**src/rtl/decode_queue_if.sv**
```systemverilog
// Decode-to-dispatch queue bundle: enqueue side, CDB snoop inputs and dequeue side.
// Latency: none; pure signal grouping.
// Backpressure: inReady/outReady carry the valid-ready handshakes in each direction.
// Ports: enqueue (inValid/inReady/in*), CDB (cdbValid/cdbROB/cdbResult),
//        dequeue (outValid/outReady/out*), occupancy (count).
// slave modport is the queue itself; master modport is the decode/dispatch/CDB environment.
interface decode_queue_if #(
    parameter int WIDTH  = 31,
    parameter int ROB    = 2,
    parameter int CTRL_W = 32,
    parameter int DEPTH  = 4
);
    localparam int CNT_W = $clog2(DEPTH) + 1;

    logic              inValid;
    logic              inReady;
    logic [CTRL_W-1:0] inCtrl;
    logic [WIDTH:0]    inOp1;
    logic [WIDTH:0]    inOp2;
    logic              inBusy1;
    logic              inBusy2;
    logic [ROB:0]      inRob1;
    logic [ROB:0]      inRob2;

    logic              cdbValid;
    logic [ROB:0]      cdbROB;
    logic [WIDTH:0]    cdbResult;

    logic              outValid;
    logic              outReady;
    logic [CTRL_W-1:0] outCtrl;
    logic [WIDTH:0]    outOp1;
    logic [WIDTH:0]    outOp2;
    logic              outBusy1;
    logic              outBusy2;
    logic [ROB:0]      outRob1;
    logic [ROB:0]      outRob2;
    logic [CNT_W-1:0]  count;

    modport slave (
        input  inValid, inCtrl, inOp1, inOp2, inBusy1, inBusy2, inRob1, inRob2,
        input  cdbValid, cdbROB, cdbResult,
        input  outReady,
        output inReady,
        output outValid, outCtrl, outOp1, outOp2, outBusy1, outBusy2, outRob1, outRob2,
        output count
    );

    modport master (
        output inValid, inCtrl, inOp1, inOp2, inBusy1, inBusy2, inRob1, inRob2,
        output cdbValid, cdbROB, cdbResult,
        output outReady,
        input  inReady,
        input  outValid, outCtrl, outOp1, outOp2, outBusy1, outBusy2, outRob1, outRob2,
        input  count
    );
endinterface

```
**src/rtl/decode_queue.sv**
```systemverilog
// Decoded-instruction circular queue between decode and dispatch; entries snoop the CDB while waiting.
// Latency: 1 cycle enqueue-to-output (no empty flow-through); head operands forwarded combinationally from the CDB.
// Backpressure: inReady = not full (no same-cycle dequeue bypass); head held while outReady is low.
// Ports: clk, reset (sync, active-high), flush (sync clear), dq (decode_queue_if.slave: enqueue, CDB, dequeue, count).
module decode_queue #(
    parameter int WIDTH  = 31,
    parameter int ROB    = 2,
    parameter int CTRL_W = 32,
    parameter int DEPTH  = 4
) (
    input  logic           clk,
    input  logic           reset,
    input  logic           flush,
    decode_queue_if.slave  dq
);
    localparam int PTR_W = $clog2(DEPTH);
    localparam int CNT_W = PTR_W + 1;

    logic [CTRL_W-1:0] ctrl_q  [DEPTH];
    logic [CTRL_W-1:0] ctrl_d  [DEPTH];
    logic [WIDTH:0]    op1_q   [DEPTH];
    logic [WIDTH:0]    op1_d   [DEPTH];
    logic [WIDTH:0]    op2_q   [DEPTH];
    logic [WIDTH:0]    op2_d   [DEPTH];
    logic [ROB:0]      rob1_q  [DEPTH];
    logic [ROB:0]      rob1_d  [DEPTH];
    logic [ROB:0]      rob2_q  [DEPTH];
    logic [ROB:0]      rob2_d  [DEPTH];
    logic [DEPTH-1:0]  busy1_q, busy1_d;
    logic [DEPTH-1:0]  busy2_q, busy2_d;
    logic [PTR_W-1:0]  head_q, head_d;
    logic [PTR_W-1:0]  tail_q, tail_d;
    logic [CNT_W-1:0]  count_q, count_d;

    logic              enq;
    logic              deq;
    logic              in_rdy;
    logic              out_vld;
    logic              wr_hit1;
    logic              wr_hit2;
    logic [DEPTH-1:0]  slot_vld;

    assign in_rdy  = (count_q != CNT_W'(DEPTH));
    assign out_vld = (count_q != '0);
    assign enq     = dq.inValid & in_rdy;
    assign deq     = out_vld & dq.outReady;

    // Write-port snoop: an operand whose producer broadcasts in the enqueue cycle is captured directly.
    assign wr_hit1 = dq.cdbValid & dq.inBusy1 & (dq.inRob1 == dq.cdbROB);
    assign wr_hit2 = dq.cdbValid & dq.inBusy2 & (dq.inRob2 == dq.cdbROB);

    // A slot is occupied when its distance from head (mod DEPTH) is below the occupancy.
    always_comb begin
        slot_vld = '0;
        for (int i = 0; i < DEPTH; i++) begin
            slot_vld[i] = CNT_W'(PTR_W'(PTR_W'(i) - head_q)) < count_q;
        end
    end

    always_comb begin
        ctrl_d  = ctrl_q;
        op1_d   = op1_q;
        op2_d   = op2_q;
        rob1_d  = rob1_q;
        rob2_d  = rob2_q;
        busy1_d = busy1_q;
        busy2_d = busy2_q;
        head_d  = head_q;
        tail_d  = tail_q;
        count_d = count_q + CNT_W'(enq) - CNT_W'(deq);

        // Stored-entry snoop; the tail slot is never occupied when enq fires, so the write below cannot collide.
        for (int i = 0; i < DEPTH; i++) begin
            if (slot_vld[i] && dq.cdbValid) begin
                if (busy1_q[i] && (rob1_q[i] == dq.cdbROB)) begin
                    op1_d[i]   = dq.cdbResult;
                    busy1_d[i] = 1'b0;
                end
                if (busy2_q[i] && (rob2_q[i] == dq.cdbROB)) begin
                    op2_d[i]   = dq.cdbResult;
                    busy2_d[i] = 1'b0;
                end
            end
        end

        if (enq) begin
            ctrl_d[tail_q]  = dq.inCtrl;
            op1_d[tail_q]   = wr_hit1 ? dq.cdbResult : dq.inOp1;
            op2_d[tail_q]   = wr_hit2 ? dq.cdbResult : dq.inOp2;
            busy1_d[tail_q] = dq.inBusy1 & ~wr_hit1;
            busy2_d[tail_q] = dq.inBusy2 & ~wr_hit2;
            rob1_d[tail_q]  = dq.inRob1;
            rob2_d[tail_q]  = dq.inRob2;
            tail_d          = tail_q + PTR_W'(1);
        end

        if (deq) begin
            head_d = head_q + PTR_W'(1);
        end
    end

    always_ff @(posedge clk) begin
        if (reset || flush) begin
            for (int i = 0; i < DEPTH; i++) begin
                ctrl_q[i] <= '0;
                op1_q[i]  <= '0;
                op2_q[i]  <= '0;
                rob1_q[i] <= '0;
                rob2_q[i] <= '0;
            end
            busy1_q <= '0;
            busy2_q <= '0;
            head_q  <= '0;
            tail_q  <= '0;
            count_q <= '0;
        end else begin
            ctrl_q  <= ctrl_d;
            op1_q   <= op1_d;
            op2_q   <= op2_d;
            rob1_q  <= rob1_d;
            rob2_q  <= rob2_d;
            busy1_q <= busy1_d;
            busy2_q <= busy2_d;
            head_q  <= head_d;
            tail_q  <= tail_d;
            count_q <= count_d;
        end
    end

    // Head output with combinational CDB forwarding so a dispatch coinciding with the broadcast sees the value.
    logic [CTRL_W-1:0] out_ctrl;
    logic [WIDTH:0]    out_op1, out_op2;
    logic              out_busy1, out_busy2;
    logic [ROB:0]      out_rob1, out_rob2;
    logic              fwd1, fwd2;

    always_comb begin
        out_ctrl  = '0;
        out_op1   = '0;
        out_op2   = '0;
        out_busy1 = 1'b0;
        out_busy2 = 1'b0;
        out_rob1  = '0;
        out_rob2  = '0;
        fwd1      = 1'b0;
        fwd2      = 1'b0;
        if (out_vld) begin
            fwd1      = dq.cdbValid & busy1_q[head_q] & (rob1_q[head_q] == dq.cdbROB);
            fwd2      = dq.cdbValid & busy2_q[head_q] & (rob2_q[head_q] == dq.cdbROB);
            out_ctrl  = ctrl_q[head_q];
            out_op1   = fwd1 ? dq.cdbResult : op1_q[head_q];
            out_op2   = fwd2 ? dq.cdbResult : op2_q[head_q];
            out_busy1 = busy1_q[head_q] & ~fwd1;
            out_busy2 = busy2_q[head_q] & ~fwd2;
            out_rob1  = rob1_q[head_q];
            out_rob2  = rob2_q[head_q];
        end
    end

    assign dq.inReady  = in_rdy;
    assign dq.outValid = out_vld;
    assign dq.outCtrl  = out_ctrl;
    assign dq.outOp1   = out_op1;
    assign dq.outOp2   = out_op2;
    assign dq.outBusy1 = out_busy1;
    assign dq.outBusy2 = out_busy2;
    assign dq.outRob1  = out_rob1;
    assign dq.outRob2  = out_rob2;
    assign dq.count    = count_q;
endmodule

```
**src/flat_wrapper.sv**
```systemverilog
// flat-port wrapper written by rule: the top's interface ports become plain ports
module decode_queue_flat 
#(
    parameter int WIDTH  = 31,
    parameter int ROB    = 2,
    parameter int CTRL_W = 32,
    parameter int DEPTH  = 4
)
  (clk, reset, flush, dq_inValid, dq_inCtrl, dq_inOp1, dq_inOp2, dq_inBusy1, dq_inBusy2, dq_inRob1, dq_inRob2, dq_cdbValid, dq_cdbROB, dq_cdbResult, dq_outReady, dq_inReady, dq_outValid, dq_outCtrl, dq_outOp1, dq_outOp2, dq_outBusy1, dq_outBusy2, dq_outRob1, dq_outRob2, dq_count);
  decode_queue_if #(.WIDTH(WIDTH), .ROB(ROB), .CTRL_W(CTRL_W), .DEPTH(DEPTH)) dq_i ();
  input  logic clk;
  input  logic reset;
  input  logic flush;
  input wire logic [$bits(dq_i.inValid)-1:0] dq_inValid;
  input wire logic [$bits(dq_i.inCtrl)-1:0] dq_inCtrl;
  input wire logic [$bits(dq_i.inOp1)-1:0] dq_inOp1;
  input wire logic [$bits(dq_i.inOp2)-1:0] dq_inOp2;
  input wire logic [$bits(dq_i.inBusy1)-1:0] dq_inBusy1;
  input wire logic [$bits(dq_i.inBusy2)-1:0] dq_inBusy2;
  input wire logic [$bits(dq_i.inRob1)-1:0] dq_inRob1;
  input wire logic [$bits(dq_i.inRob2)-1:0] dq_inRob2;
  input wire logic [$bits(dq_i.cdbValid)-1:0] dq_cdbValid;
  input wire logic [$bits(dq_i.cdbROB)-1:0] dq_cdbROB;
  input wire logic [$bits(dq_i.cdbResult)-1:0] dq_cdbResult;
  input wire logic [$bits(dq_i.outReady)-1:0] dq_outReady;
  output wire logic [$bits(dq_i.inReady)-1:0] dq_inReady;
  output wire logic [$bits(dq_i.outValid)-1:0] dq_outValid;
  output wire logic [$bits(dq_i.outCtrl)-1:0] dq_outCtrl;
  output wire logic [$bits(dq_i.outOp1)-1:0] dq_outOp1;
  output wire logic [$bits(dq_i.outOp2)-1:0] dq_outOp2;
  output wire logic [$bits(dq_i.outBusy1)-1:0] dq_outBusy1;
  output wire logic [$bits(dq_i.outBusy2)-1:0] dq_outBusy2;
  output wire logic [$bits(dq_i.outRob1)-1:0] dq_outRob1;
  output wire logic [$bits(dq_i.outRob2)-1:0] dq_outRob2;
  output wire logic [$bits(dq_i.count)-1:0] dq_count;
  assign dq_i.inValid = dq_inValid;
  assign dq_i.inCtrl = dq_inCtrl;
  assign dq_i.inOp1 = dq_inOp1;
  assign dq_i.inOp2 = dq_inOp2;
  assign dq_i.inBusy1 = dq_inBusy1;
  assign dq_i.inBusy2 = dq_inBusy2;
  assign dq_i.inRob1 = dq_inRob1;
  assign dq_i.inRob2 = dq_inRob2;
  assign dq_i.cdbValid = dq_cdbValid;
  assign dq_i.cdbROB = dq_cdbROB;
  assign dq_i.cdbResult = dq_cdbResult;
  assign dq_i.outReady = dq_outReady;
  assign dq_inReady = dq_i.inReady;
  assign dq_outValid = dq_i.outValid;
  assign dq_outCtrl = dq_i.outCtrl;
  assign dq_outOp1 = dq_i.outOp1;
  assign dq_outOp2 = dq_i.outOp2;
  assign dq_outBusy1 = dq_i.outBusy1;
  assign dq_outBusy2 = dq_i.outBusy2;
  assign dq_outRob1 = dq_i.outRob1;
  assign dq_outRob2 = dq_i.outRob2;
  assign dq_count = dq_i.count;
  decode_queue #(.WIDTH(WIDTH), .ROB(ROB), .CTRL_W(CTRL_W), .DEPTH(DEPTH)) u_core (.clk(clk), .reset(reset), .flush(flush), .dq(dq_i));
endmodule
```
**config.mk**
```make
export PLATFORM = ihp-sg13g2
export DESIGN_NAME = decode_queue_flat
export DESIGN_NICKNAME = d
export VERILOG_FILES = /design/src/rtl/decode_queue_if.sv /design/src/rtl/decode_queue.sv /design/src/flat_wrapper.sv
export SDC_FILE = /design/constraint.sdc
export NUM_CORES = 1
export LEC_CHECK = 0
export BUFFER_PORTS_ARGS = -buffer_cell sg13g2_buf_2
export CORE_MARGIN = 20
export CORE_UTILIZATION = 55
export CTS_BUF_LIST = sg13g2_buf_16
export DETAILED_ROUTE_END_ITERATION = 8
export GPL_ROUTABILITY_DRIVEN = 0
export PLACE_DENSITY_LB_ADDON = 0.3
export SETUP_SLACK_MARGIN = 0.2
export SLEW_MARGIN = 20
export SYNTH_ARGS = -nofsm -noshare
export SYNTH_HDL_FRONTEND = slang
export SYNTH_SLANG_ARGS = --single-unit
export TNS_END_PERCENT = 1
```
**constraint.sdc**
```tcl
create_clock -name clk -period 1.21 [get_ports clk]
set_clock_uncertainty 0.05 [all_clocks]
set_input_delay 0.121 -clock clk [delete_from_list [all_inputs] [get_ports clk]]
set_output_delay 0.121 -clock clk [all_outputs]
set_load 0.01 [all_outputs]
```
==> metrics, run 1 <==
status finished, violations left; failing checks setup timing; dpl ws -0.5296 ns; Synth top area share 39.94%; Max Root-Sink Buffers 3; P_sw 6.174 mW; number of global-route vias before repair 26.28k; initial antenna violation count 0; vias per inst 6.562; Seq. cell area 0.02073 mm2; syn_area_per_cell around 17 um2; worst skew pair latency 0.30 ns; CTS sink count 423; Area contributors post-synth dfrbpq_1, nor3_2, mux4_1; CP required ~1.0 ns; maxcap violations 0; Seq/Total Area, Yosys 39.94%; worst-path fanout max 7; die area 0.1205 mm2; Reg clk slew, reported paths 0.03 ns; placed cell areas approximately 0.061 mm2; Root Driver buf_16; Die X-Extent roughly 350 um; VDD IR max 10920 uV; H-tree levels 3; gr ovfl total 0; post-route ant nets 0; Area Overhead vs Synth 27.34%; Slew @ Worst Pin 0.2981 ns; Synth Flop Type dfrbpq_1; Syn Inst Count 2979; Post-Syn Area 0.05188 mm2; setup ws final -0.7538 ns; power per cell area 522.6 mW/mm2; Well Taps 0; cell taking the most area after synthesis dfrbpq_1; Seq pwr share 55.8%; CTS tree done; Hold Vio Cnt, Final 0; Synth top cells by count dfrbpq_1, nand2_1, nor3_2; port buffer count 253; design area 0.06606 mm2; Combinational Power Share 8.8%; DP HPWL between 100 and 150 mm; crit path kind reg -> out; fmax 509.2 MHz; Tot GR Track Use around 14%; # diodes 0; CTS Buf Count 62; Yosys Warn Count 1; drt pass-1 iters 5; slew margin rel. 88.11%; r2r setup slk -0.61 ns; via count 26.57k; switching part of the total about 18%; clock power share 35.3%; routed wire length about 140 mm; I/O Pins 254; fin crit share 162.3%; DRT iter0 DRCs 2027; Final Setup Violations 480; chip height 347.1 um; Pint 28.35 mW; type of the worst min-delay path in -> reg; area of the multi-input gates 0.02488 mm2; CORE AREA 0.09275 mm2; CP startpoint kind flip-flop; Synth cell types 37; row count 80; RSZ-0062 raised after global routing yes; Final Max Slew Viols 0; Synth Register Bits 423; critical path endpoint category output port; most frequent cell after synthesis dfrbpq_1; WL per Instance about 34 um; nets 4192; pin count of the biggest net entering global routing 9; residual DRC count 0; FILL cells 3999; pins over their fanout limit 0; Tmin final 1.964 ns; initial core utilization 55.93%; share of cells above drive strength 1 29.44%; first-pass GRT wire length 204.0 mm; Arrival @ worst endpoint 1.79 ns; Leak 2230 nW
## layer usage
metal	vias to the layer above	routed length [um]	track usage, %
Metal1	12480	-	-
Metal2	12590	69290	36.46
Metal3	1485	57430	21.57
Metal4	18	10730	1.234
Metal5	-	135	0
## through the flow
stage / cells / hold WS (ns) / TNS [ns] / utilization, % / total power [mW]
6_report: 4049 / 0.06635 / -171.75 / 71.22 / 34.53
5_1_grt: 4049 / 0.01809 / -216.95 / 71.22 / 35.15
4_1_cts: 4043 / 0.001660 / -127.24 / 71.11 / 34.35
3_5_place_dp: 3942 / 0.2340 / -121.30 / 65.89 / 22.21
3_3_place_gp: 3938 / 0.2277 / -102.57 / 65.86 / 22.14
2_1_floorplan: 3401 / 0.1765 / -13.29 / - / 21.12
## cell usage in the layout (no fill, tap or decap), types with 2 or more instances in the layout
cell,instances
or4_1,2
tiehi,423
a21oi_2,23
dfrbpq_1,419
dfrbpq_2,4
and2_1,41
mux2_1,69
nor2b_1,4
and2_2,4
nor2_1,5
buf_4,90
buf_1,283
a21oi_1,269
buf_8,178
nor4_1,7
nor4_2,5
or3_1,2
mux4_1,104
and4_1,3
nand2b_1,3
buf_2,358
nand2_1,385
nand2_2,33
dlygate4sd3_1,33
and3_1,126
buf_16,116
xnor2_1,21
nand4_1,4
nor3_2,378
nor3_1,65
a221oi_1,5
inv_1,141
o21ai_1,336
nand3_1,85
xor2_1,19
## path summary, 6_finish.rpt
check / start / end / cells past startpoint
hold / removal: dq_cdbResult[26] / u_core.op2_q[58]$_SDFF_PP0_ / 3
setup reg to reg: u_core.head_q[0]$_SDFFE_PP0P_ / u_core.op1_q[52]$_SDFF_PP0_ / 10
setup / recovery: u_core.head_q[0]$_SDFFE_PP0P_ / dq_outOp2[15] / 9
hold reg to reg: u_core.op1_q[17]$_SDFF_PP0_ / u_core.op1_q[17]$_SDFF_PP0_ / 2
## sequential cells by signal (all words and copies together), names as in the netlist
name and count:
u_core.busy1_q 4, u_core.rob2_q 12, u_core.dq.count 3, u_core.op1_q 128, u_core.op2_q 128, u_core.tail_q 2, u_core.busy2_q 4, u_core.rob1_q 12
u_core.head_q 2, u_core.ctrl_q 128
## power by group through the flow
stage	Sequential [mW]	Combinational, mW	Clock (mW)
final	19.3	3.05	12.2
after floorplan	19.4	1.72	0
after detailed placement	19.4	2.77	0
after CTS	19.3	2.96	12.1
after global routing	19.3	3.25	12.6
after global placement	19.4	2.72	0
## critical path, stage by stage (launching register included)
cell and delay (ns):
dfrbpq_2 0.21, buf_8 0.09, mux4_1 0.25, xnor2_1 0.12, nand4_1 0.26, buf_8 0.17, buf_16 0.09, buf_8 0.08
o21ai_1 0.11, buf_2 0.12
## area by class of cell
cell class,instances,share of cell area (%)
flip-flops and latches,423,31.38
clock inverters,1,0.008239
clock buffers,65,4.463
inverters,141,1.165
repair buffers,993,20.68
multi-input cells,2003,37.66
tie cells,423,4.647
## logic make-up after synthesis
| logic type | after synthesis | synth area share [%] |
|---|---|---|
| and+or+nand+nor | 1156 | 24.99 |
| AOI/OAI and AO/OA | 634 | 11.17 |
| buffers and inverters | 552 | 12.72 |
| DFF | 423 | 39.94 |
| muxes | 173 | 10.05 |
| xor gates and xnor gates | 40 | 1.119 |
| other | 1 | 0.01399 |
## repair_timing
| item | in CTS | in global routing |
|---|---|---|
| setup buffers | 2 | 6 |
| hold endpoints to repair | 130 | 0 |
| hold buffers | 33 | 0 |
| pin swaps | 114 | 6 |
| endpoints found under the setup margin | 528 | 526 |
| gates resized for setup | 201 | 8 |
Power figures use the tool's default switching activity.
==> run 2: changes to the inputs <==
--- a/config.mk
+++ b/config.mk
@@ -17,4 +17,3 @@
 export SYNTH_ARGS = -nofsm -noshare
 export SYNTH_HDL_FRONTEND = slang
 export SYNTH_SLANG_ARGS = --single-unit
-export TNS_END_PERCENT = 1
==> metrics, run 2 (synthesized netlist as in run 1, its figures left out) <==
status finished, violations left; failing checks setup timing; placed cell count 3949 (+0.18%); CORE AREA 0.09275 mm2 (unchanged); Tmin final 2.094 ns (+0.1301 ns); via count 26.81k (+0.88%); share of cells above drive strength 1 29.32% (-0.12 points); routed wire length 139.4 mm (+1.3%); commonest non-fill, non-tap cell in the layout tiehi; DRT iter0 DRCs 2127 (+4.9%); commonest non-fill, non-tap cells in the layout tiehi, dfrbpq_1, nand2_1; Final Non-Filler Cells 4089 (+0.99%); setup ws final -0.8838 ns (-0.1301 ns); type of the worst min-delay path in -> reg; number of global-route vias before repair 26.01k (-1.0%); WL per Instance 34.08 um (+0.30%); slew margin rel. 86.26% (-1.8 points); Well Taps 0 (unchanged); chip height 347.1 um (unchanged); fmax 477.6 MHz (-6.2%); row count 80 (unchanged); drt pass-1 iters 5 (unchanged); vias per inst 6.555 (-0.11%); Fin Setup TNS -163.76 ns (+7.993 ns); H-tree levels 3 (unchanged); fin crit share 173.0% (+11 points); Reg clk slew, reported paths 0.03 ns (about the same); CP startpoint kind flip-flop; port buffer count 253 (unchanged); nets 4232 (+0.95%); Die X-Extent 347.1 um (unchanged); Area Overhead vs Synth 29.38%; pin count of the biggest net entering global routing 9 (unchanged); gr ovfl total 0 (unchanged); Final Max Slew Viols 0 (unchanged); CTS tree done; RSZ-0062 raised after global routing yes; Arrival @ worst endpoint 1.92 ns (+0.13 ns); first-pass GRT wire length 204.0 mm (about the same); dpl ws -0.6938 ns (-0.1643 ns); critical path endpoint category output port; crit path kind reg -> out; Hold Vio Cnt, Final 0 (unchanged); post-route ant nets 0 (unchanged); Max Root-Sink Buffers 3 (unchanged); CP required 1.04 ns (about the same); DP HPWL 107.1 mm (+1.1%); power per cell area 514.5 mW/mm2 (-1.6%); die area 0.1205 mm2 (unchanged); Final Setup Violations 519 (+8.1%); Root Driver buf_16; I/O Pins 254 (unchanged); worst-path fanout max 8 (+1); R2R depth 11 (+1); initial antenna violation count 0 (unchanged); VDD IR max 9466 uV (-13%); Largest regs u_core.ctrl_q (128), u_core.op1_q (128), u_core.op2_q (128); Slew @ Worst Pin 0.3444 ns (+0.04628 ns); residual DRC count 0 (unchanged); worst skew pair latency 0.30 ns (about the same); # diodes 0 (unchanged); pins over their fanout limit 0 (unchanged); CTS Buf Count 62 (unchanged); maxcap violations 0 (unchanged); Tot GR Track Use 14.43% (+0.022 points); CTS sink count 423 (unchanged); initial core utilization 55.93% (unchanged); Leak 2200 nW (-1.3%); Hold Path Stages 3 (unchanged)
==> run 2: cell types whose count changed in the layout (fill, tap and decap cells not counted), sizes merged <==
cell,delta
buf,+40
==> run 2: path summary, 6_finish.rpt <==
| check | start | to | slack (ns) |
|---|---|---|---|
| worst max-delay path | u_core.head_q[0]$_SDFFE_PP0P_ | dq_outOp1[1] | -0.88 |
| worst min-delay path | dq_cdbResult[31] | u_core.op1_q[31]$_SDFF_PP0_ | 0.07 |
| worst max register to register | u_core.head_q[0]$_SDFFE_PP0P_ | u_core.op2_q[127]$_SDFF_PP0_ | -0.44 |
| worst min register to register | u_core.ctrl_q[33]$_SDFFE_PP0P_ | u_core.ctrl_q[33]$_SDFFE_PP0P_ | 0.24 |
==> run 2: final cells by class <==
| type | count | area, um2 |
|---|---|---|
| inverters | 141 | 772.9 |
| multi-input cells | 2003 | 24730 |
| clock inverters | 1 | 5.443 |
| repair buffers | 1033 | 14860 |
| tie cells | 423 | 3070 |
| flip-flops and latches | 423 | 20730 |
| fillers | 3825 | 25630 |
| clock buffers | 65 | 2948 |
==> run 2: critical path, stage by stage, from the launching register on <==
cell      delay [ns]
dfrbpq_2        0.23
buf_4           0.10
buf_8           0.07
mux4_1          0.21
and2_1          0.11
nand4_1         0.26
buf_4           0.17
buf_8           0.09
buf_16          0.09
buf_16          0.08
nand3_1         0.05
o21ai_1         0.08
buf_2           0.10
==> run 2: repair_timing <==
action / CTS / global route
resized for setup: 109 / 91
pin swaps: 32 / 47
endpoints found under the setup margin: 528 / 529
hold endpoints to repair: 129 / 0
setup buffers: 12 / 29
hold buffers: 33 / 0
==> run 2: routing by layer <==
| metal | global-route usage, % | wire length, um | share of wire, % | vias up |
|---|---|---|---|---|
| Metal5 | 0 | 50 | 0.036 | - |
| Metal4 | 0.8159 | 10610 | 7.6 | 17 |
| Metal3 | 21.69 | 57920 | 42 | 1484 |
| Metal2 | 36.82 | 70790 | 51 | 12720 |
| Metal1 | - | - | - | 12580 |
==> run 2: stage by stage <==
step	hold slack [ns]	power [mW]	util (%)	area [um2]
5_1_grt	0.03844	35.19	72.37	67120
6_report	0.07353	34.53	72.37	67120
3_5_place_dp	0.2333	22.26	66.30	61490
4_1_cts	0.01614	34.37	71.20	66040
2_1_floorplan	0.1744	21.21	-	55960
3_3_place_gp	0.2283	22.18	66.24	61440
==> run 2: report_power, final <==
part	switching, mW	internal (mW)	total [mW]
logic	1.70	1.36	3.06
clock network	4.38	7.81	12.2
registers	0.0869	19.2	19.3
total	6.17	28.4	34.5
==> run 3: changes to the inputs <==
--- a/config.mk
+++ b/config.mk
@@ -5,6 +5,7 @@
 export SDC_FILE = /design/constraint.sdc
 export NUM_CORES = 1
 export LEC_CHECK = 0
+export ABC_AREA = 1
 export BUFFER_PORTS_ARGS = -buffer_cell sg13g2_buf_2
 export CORE_MARGIN = 20
 export CORE_UTILIZATION = 55
@@ -17,3 +18,4 @@
 export SYNTH_ARGS = -nofsm -noshare
 export SYNTH_HDL_FRONTEND = slang
 export SYNTH_SLANG_ARGS = --single-unit
+export TNS_END_PERCENT = 30
==> metrics, run 3 <==
Metal2 WL 73.29 mm (+3.5%); Slew @ Worst Pin 0.3536 ns (+0.009199 ns); CP startpoint kind flip-flop; vias per inst 6.303 (-3.9%); Tmin final 1.948 ns (-0.1454 ns); final hold slack 0.08321 ns (+0.009675 ns); Final Core Density 76.67% (+4.3 points); failing checks setup timing; status finished, violations left; WL Metal4 17.11 mm (+61%); setup ws final -0.7385 ns (+0.1454 ns); worst flop-to-flop path endpoint u_core.op1_q[69]$_SDFF_PP0_; Hold Vio Cnt, Final 0 (unchanged); share of cells above drive strength 1 25.49% (-3.8 points); syn_area_per_cell 13.42 um2 (-23%); dpl ws -0.4736 ns (+0.2202 ns); Syn Inst Count 3860 (+30%); RR Startpoint u_core.head_q[0]$_SDFFE_PP0P_; post-route ant nets 0 (unchanged); Critical Path, Cell by Cell buf_2 > nor2_2 > nor2_1 > nand2_2 > nand3_1 > nand2_1 > nor2_2 > nand2_2 > buf_2 > buf_8 > nand2_2 > nand2_2 > nor2b_2 > buf_2; gr ovfl total 0 (unchanged); maxcap violations 0 (unchanged); RSZ-0062 raised after global routing yes; Synth top cells by count nor2_1, nand2_1, nand3_1; pins over their fanout limit 0 (unchanged); Synth Flop Type dfrbpq_1; slew margin rel. 85.90% (-0.37 points); Area contributors post-synth dfrbpq_1, nor2_1, nand3_1; fmax 513.2 MHz (+7.5%); Metal3 wire length 71.36 mm (+23%); CP required 1.04 ns (about the same); first-pass GRT wire length 232.5 mm (+14%); CTS tree done; H-tree levels 3 (unchanged); switching part of the total 18.73% (+0.86 points); Largest regs u_core.ctrl_q (128), u_core.op1_q (128), u_core.op2_q (128); Root Driver buf_16; initial antenna violation count 0 (unchanged); DRT iter0 DRCs 3154 (+48%); residual DRC count 0 (unchanged); row count 80 (unchanged); Post-Syn Area 0.05179 mm2 (-0.16%); power per cell area 490.6 mW/mm2 (-4.6%); Reg clk slew, reported paths 0.03 ns (about the same); port buffer count 253 (unchanged); Well Taps 0 (unchanged); Max Root-Sink Buffers 3 (unchanged); WL per Instance 31.30 um (-8.2%); number of global-route vias before repair 30.87k (+19%); P_sw 6.523 mW (+5.8%); Leak 1963 nW (-11%); CTS sink count 423 (unchanged); Final Max Slew Viols 0 (unchanged); WHS Endpoint u_core.op2_q[3]$_SDFF_PP0_; Hold Path Stages 3 (unchanged); clock power share 35.1% (-0.2 points); Critical Path Slowest Stage Cell dfrbpq_2; die area 0.1203 mm2 (-0.15%); Seq/Total Area, Yosys 40.01% (+0.066 points); Fin Setup TNS -208.40 ns (-44.65 ns); critical path endpoint category output port; Combinational Power Share 9.7% (+0.8 points); Seq pwr share 55.2% (-0.6 points); CORE AREA 0.09261 mm2 (-0.16%); Synth Register Bits 423 (unchanged); Yosys Warn Count 1 (unchanged); Arrival @ worst endpoint 1.78 ns (-0.14 ns); crit path kind reg -> out; r2r setup slk -0.56 ns (-0.12 ns); worst-path fanout max 6 (-2); routed wire length 162.7 mm (+17%); most frequent cell after synthesis nor2_1; delay of the slowest critical-path stage 0.26 ns (about the same); fin crit share 161.0% (-12 points); chip height 346.9 um (about the same); Pwr Total 34.84 mW (+0.88%); commonest non-fill, non-tap cell in the layout nor2_1; initial core utilization 55.93% (about the same); VDD IR max 8068 uV (-15%); Tot GR Track Use 16.64% (+2.2 points); hold path start dq_cdbResult[3]; drt pass-1 iters 5 (unchanged); Final Setup Violations 525 (+1.2%); Area Overhead vs Synth 37.09%; commonest non-fill, non-tap cells in the layout nor2_1, nand3_1, buf_1; CP dominant cell by count nand2_2; R2R depth 14 (+3); CTS Buf Count 62 (unchanged); I/O Pins 254 (unchanged); via count 32.76k (+22%); cell taking the most area after synthesis dfrbpq_1; nets 5341 (+26%); Die X-Extent 346.9 um (about the same); Synth cell types 31 (-16%); # diodes 0 (unchanged); Pint 28.31 mW (-0.18%); type of the worst min-delay path in -> reg; worst skew pair latency 0.30 ns (about the same); DP HPWL 119.8 mm (+12%); pin count of the biggest net entering global routing 9 (unchanged); Synth top area share 40.01% (+0.066 points)
-- run 3: worst max path at each step --
| stage | slack [ns] | depth (start not counted) | from | endpoint |
|---|---|---|---|---|
| final | -0.74 | 14 | u_core.head_q[0]$_SDFFE_PP0P_ | dq_outOp2[28] |
| after floorplan | -0.14 | 15 | u_core.dq.count[1]$_SDFF_PP0_ | u_core.op2_q[10]$_SDFF_PP0_ |
| after global placement | -0.47 | 14 | u_core.head_q[0]$_SDFFE_PP0P_ | dq_outOp2[4] |
| after CTS | -0.72 | 15 | u_core.head_q[0]$_SDFFE_PP0P_ | dq_outOp2[18] |
| after global routing | -0.90 | 13 | u_core.head_q[0]$_SDFFE_PP0P_ | dq_outOp2[29] |
| after detailed placement | -0.47 | 14 | u_core.head_q[0]$_SDFFE_PP0P_ | dq_outOp2[4] |
-- run 3: logic make-up after synthesis --
kind of cell / Yosys count / share of synthesized area (%)
AND/OR/NAND/NOR: 1990 / 31.86
flip-flops: 423 / 40.01
XOR/XNOR: 31 / 0.8688
AO/OA/AOI/OAI: 783 / 14.89
other: 1 / 0.01401
buffers and inverters: 632 / 12.36
-- run 3: power groups by stage --
stage	registers (mW)	logic [mW]	clock network [mW]
floorplan	19.4	1.59	0
global placement	19.4	2.80	0
detailed placement	19.4	2.85	0
CTS	19.2	3.12	12.1
global route	19.2	3.59	12.6
finish	19.2	3.38	12.2
-- run 3: repair_timing --
action | in CTS | in global routing
setup buffers | 40 | 15
gates resized for setup | 396 | 165
hold endpoints to repair | 136 | 0
endpoints found under the setup margin | 528 | 529
hold buffers | 40 | 0
pin swaps | 121 | 44
-- run 3: per-layer routing --
layer / vias up / track usage, % / part of all wire, %
Metal3: 2241 / 27.27 / 44
Metal4: 76 / 1.689 / 11
Metal5: - / 0.09580 / 0.58
Metal1: 15360 / - / -
Metal2: 15090 / 38.74 / 45
-- run 3: cell type report --
type	count	area (um2)
clock buffers	65	2948
clock inverters	1	5.443
fillers	3853	21600
inverters	241	1388
multi-input cells	2804	26100
flip-flops and latches	423	20730
tie cells	423	3070
repair buffers	1241	16760
-- run 3: worst max-delay path: cells and delay by family, from the launching register on --
kind                   cells  cell delay (ns)
buffers and inverters      4             0.45
flip-flops                 1             0.26
AND/OR/NAND/NOR           10             0.78
-- run 3: through the flow --
step | cells | cell area (um2)
2_1_floorplan | 4282 | 55350
3_3_place_gp | 5033 | 62710
3_5_place_dp | 5037 | 62740
4_1_cts | 5183 | 69720
5_1_grt | 5198 | 71000
6_report | 5198 | 71000
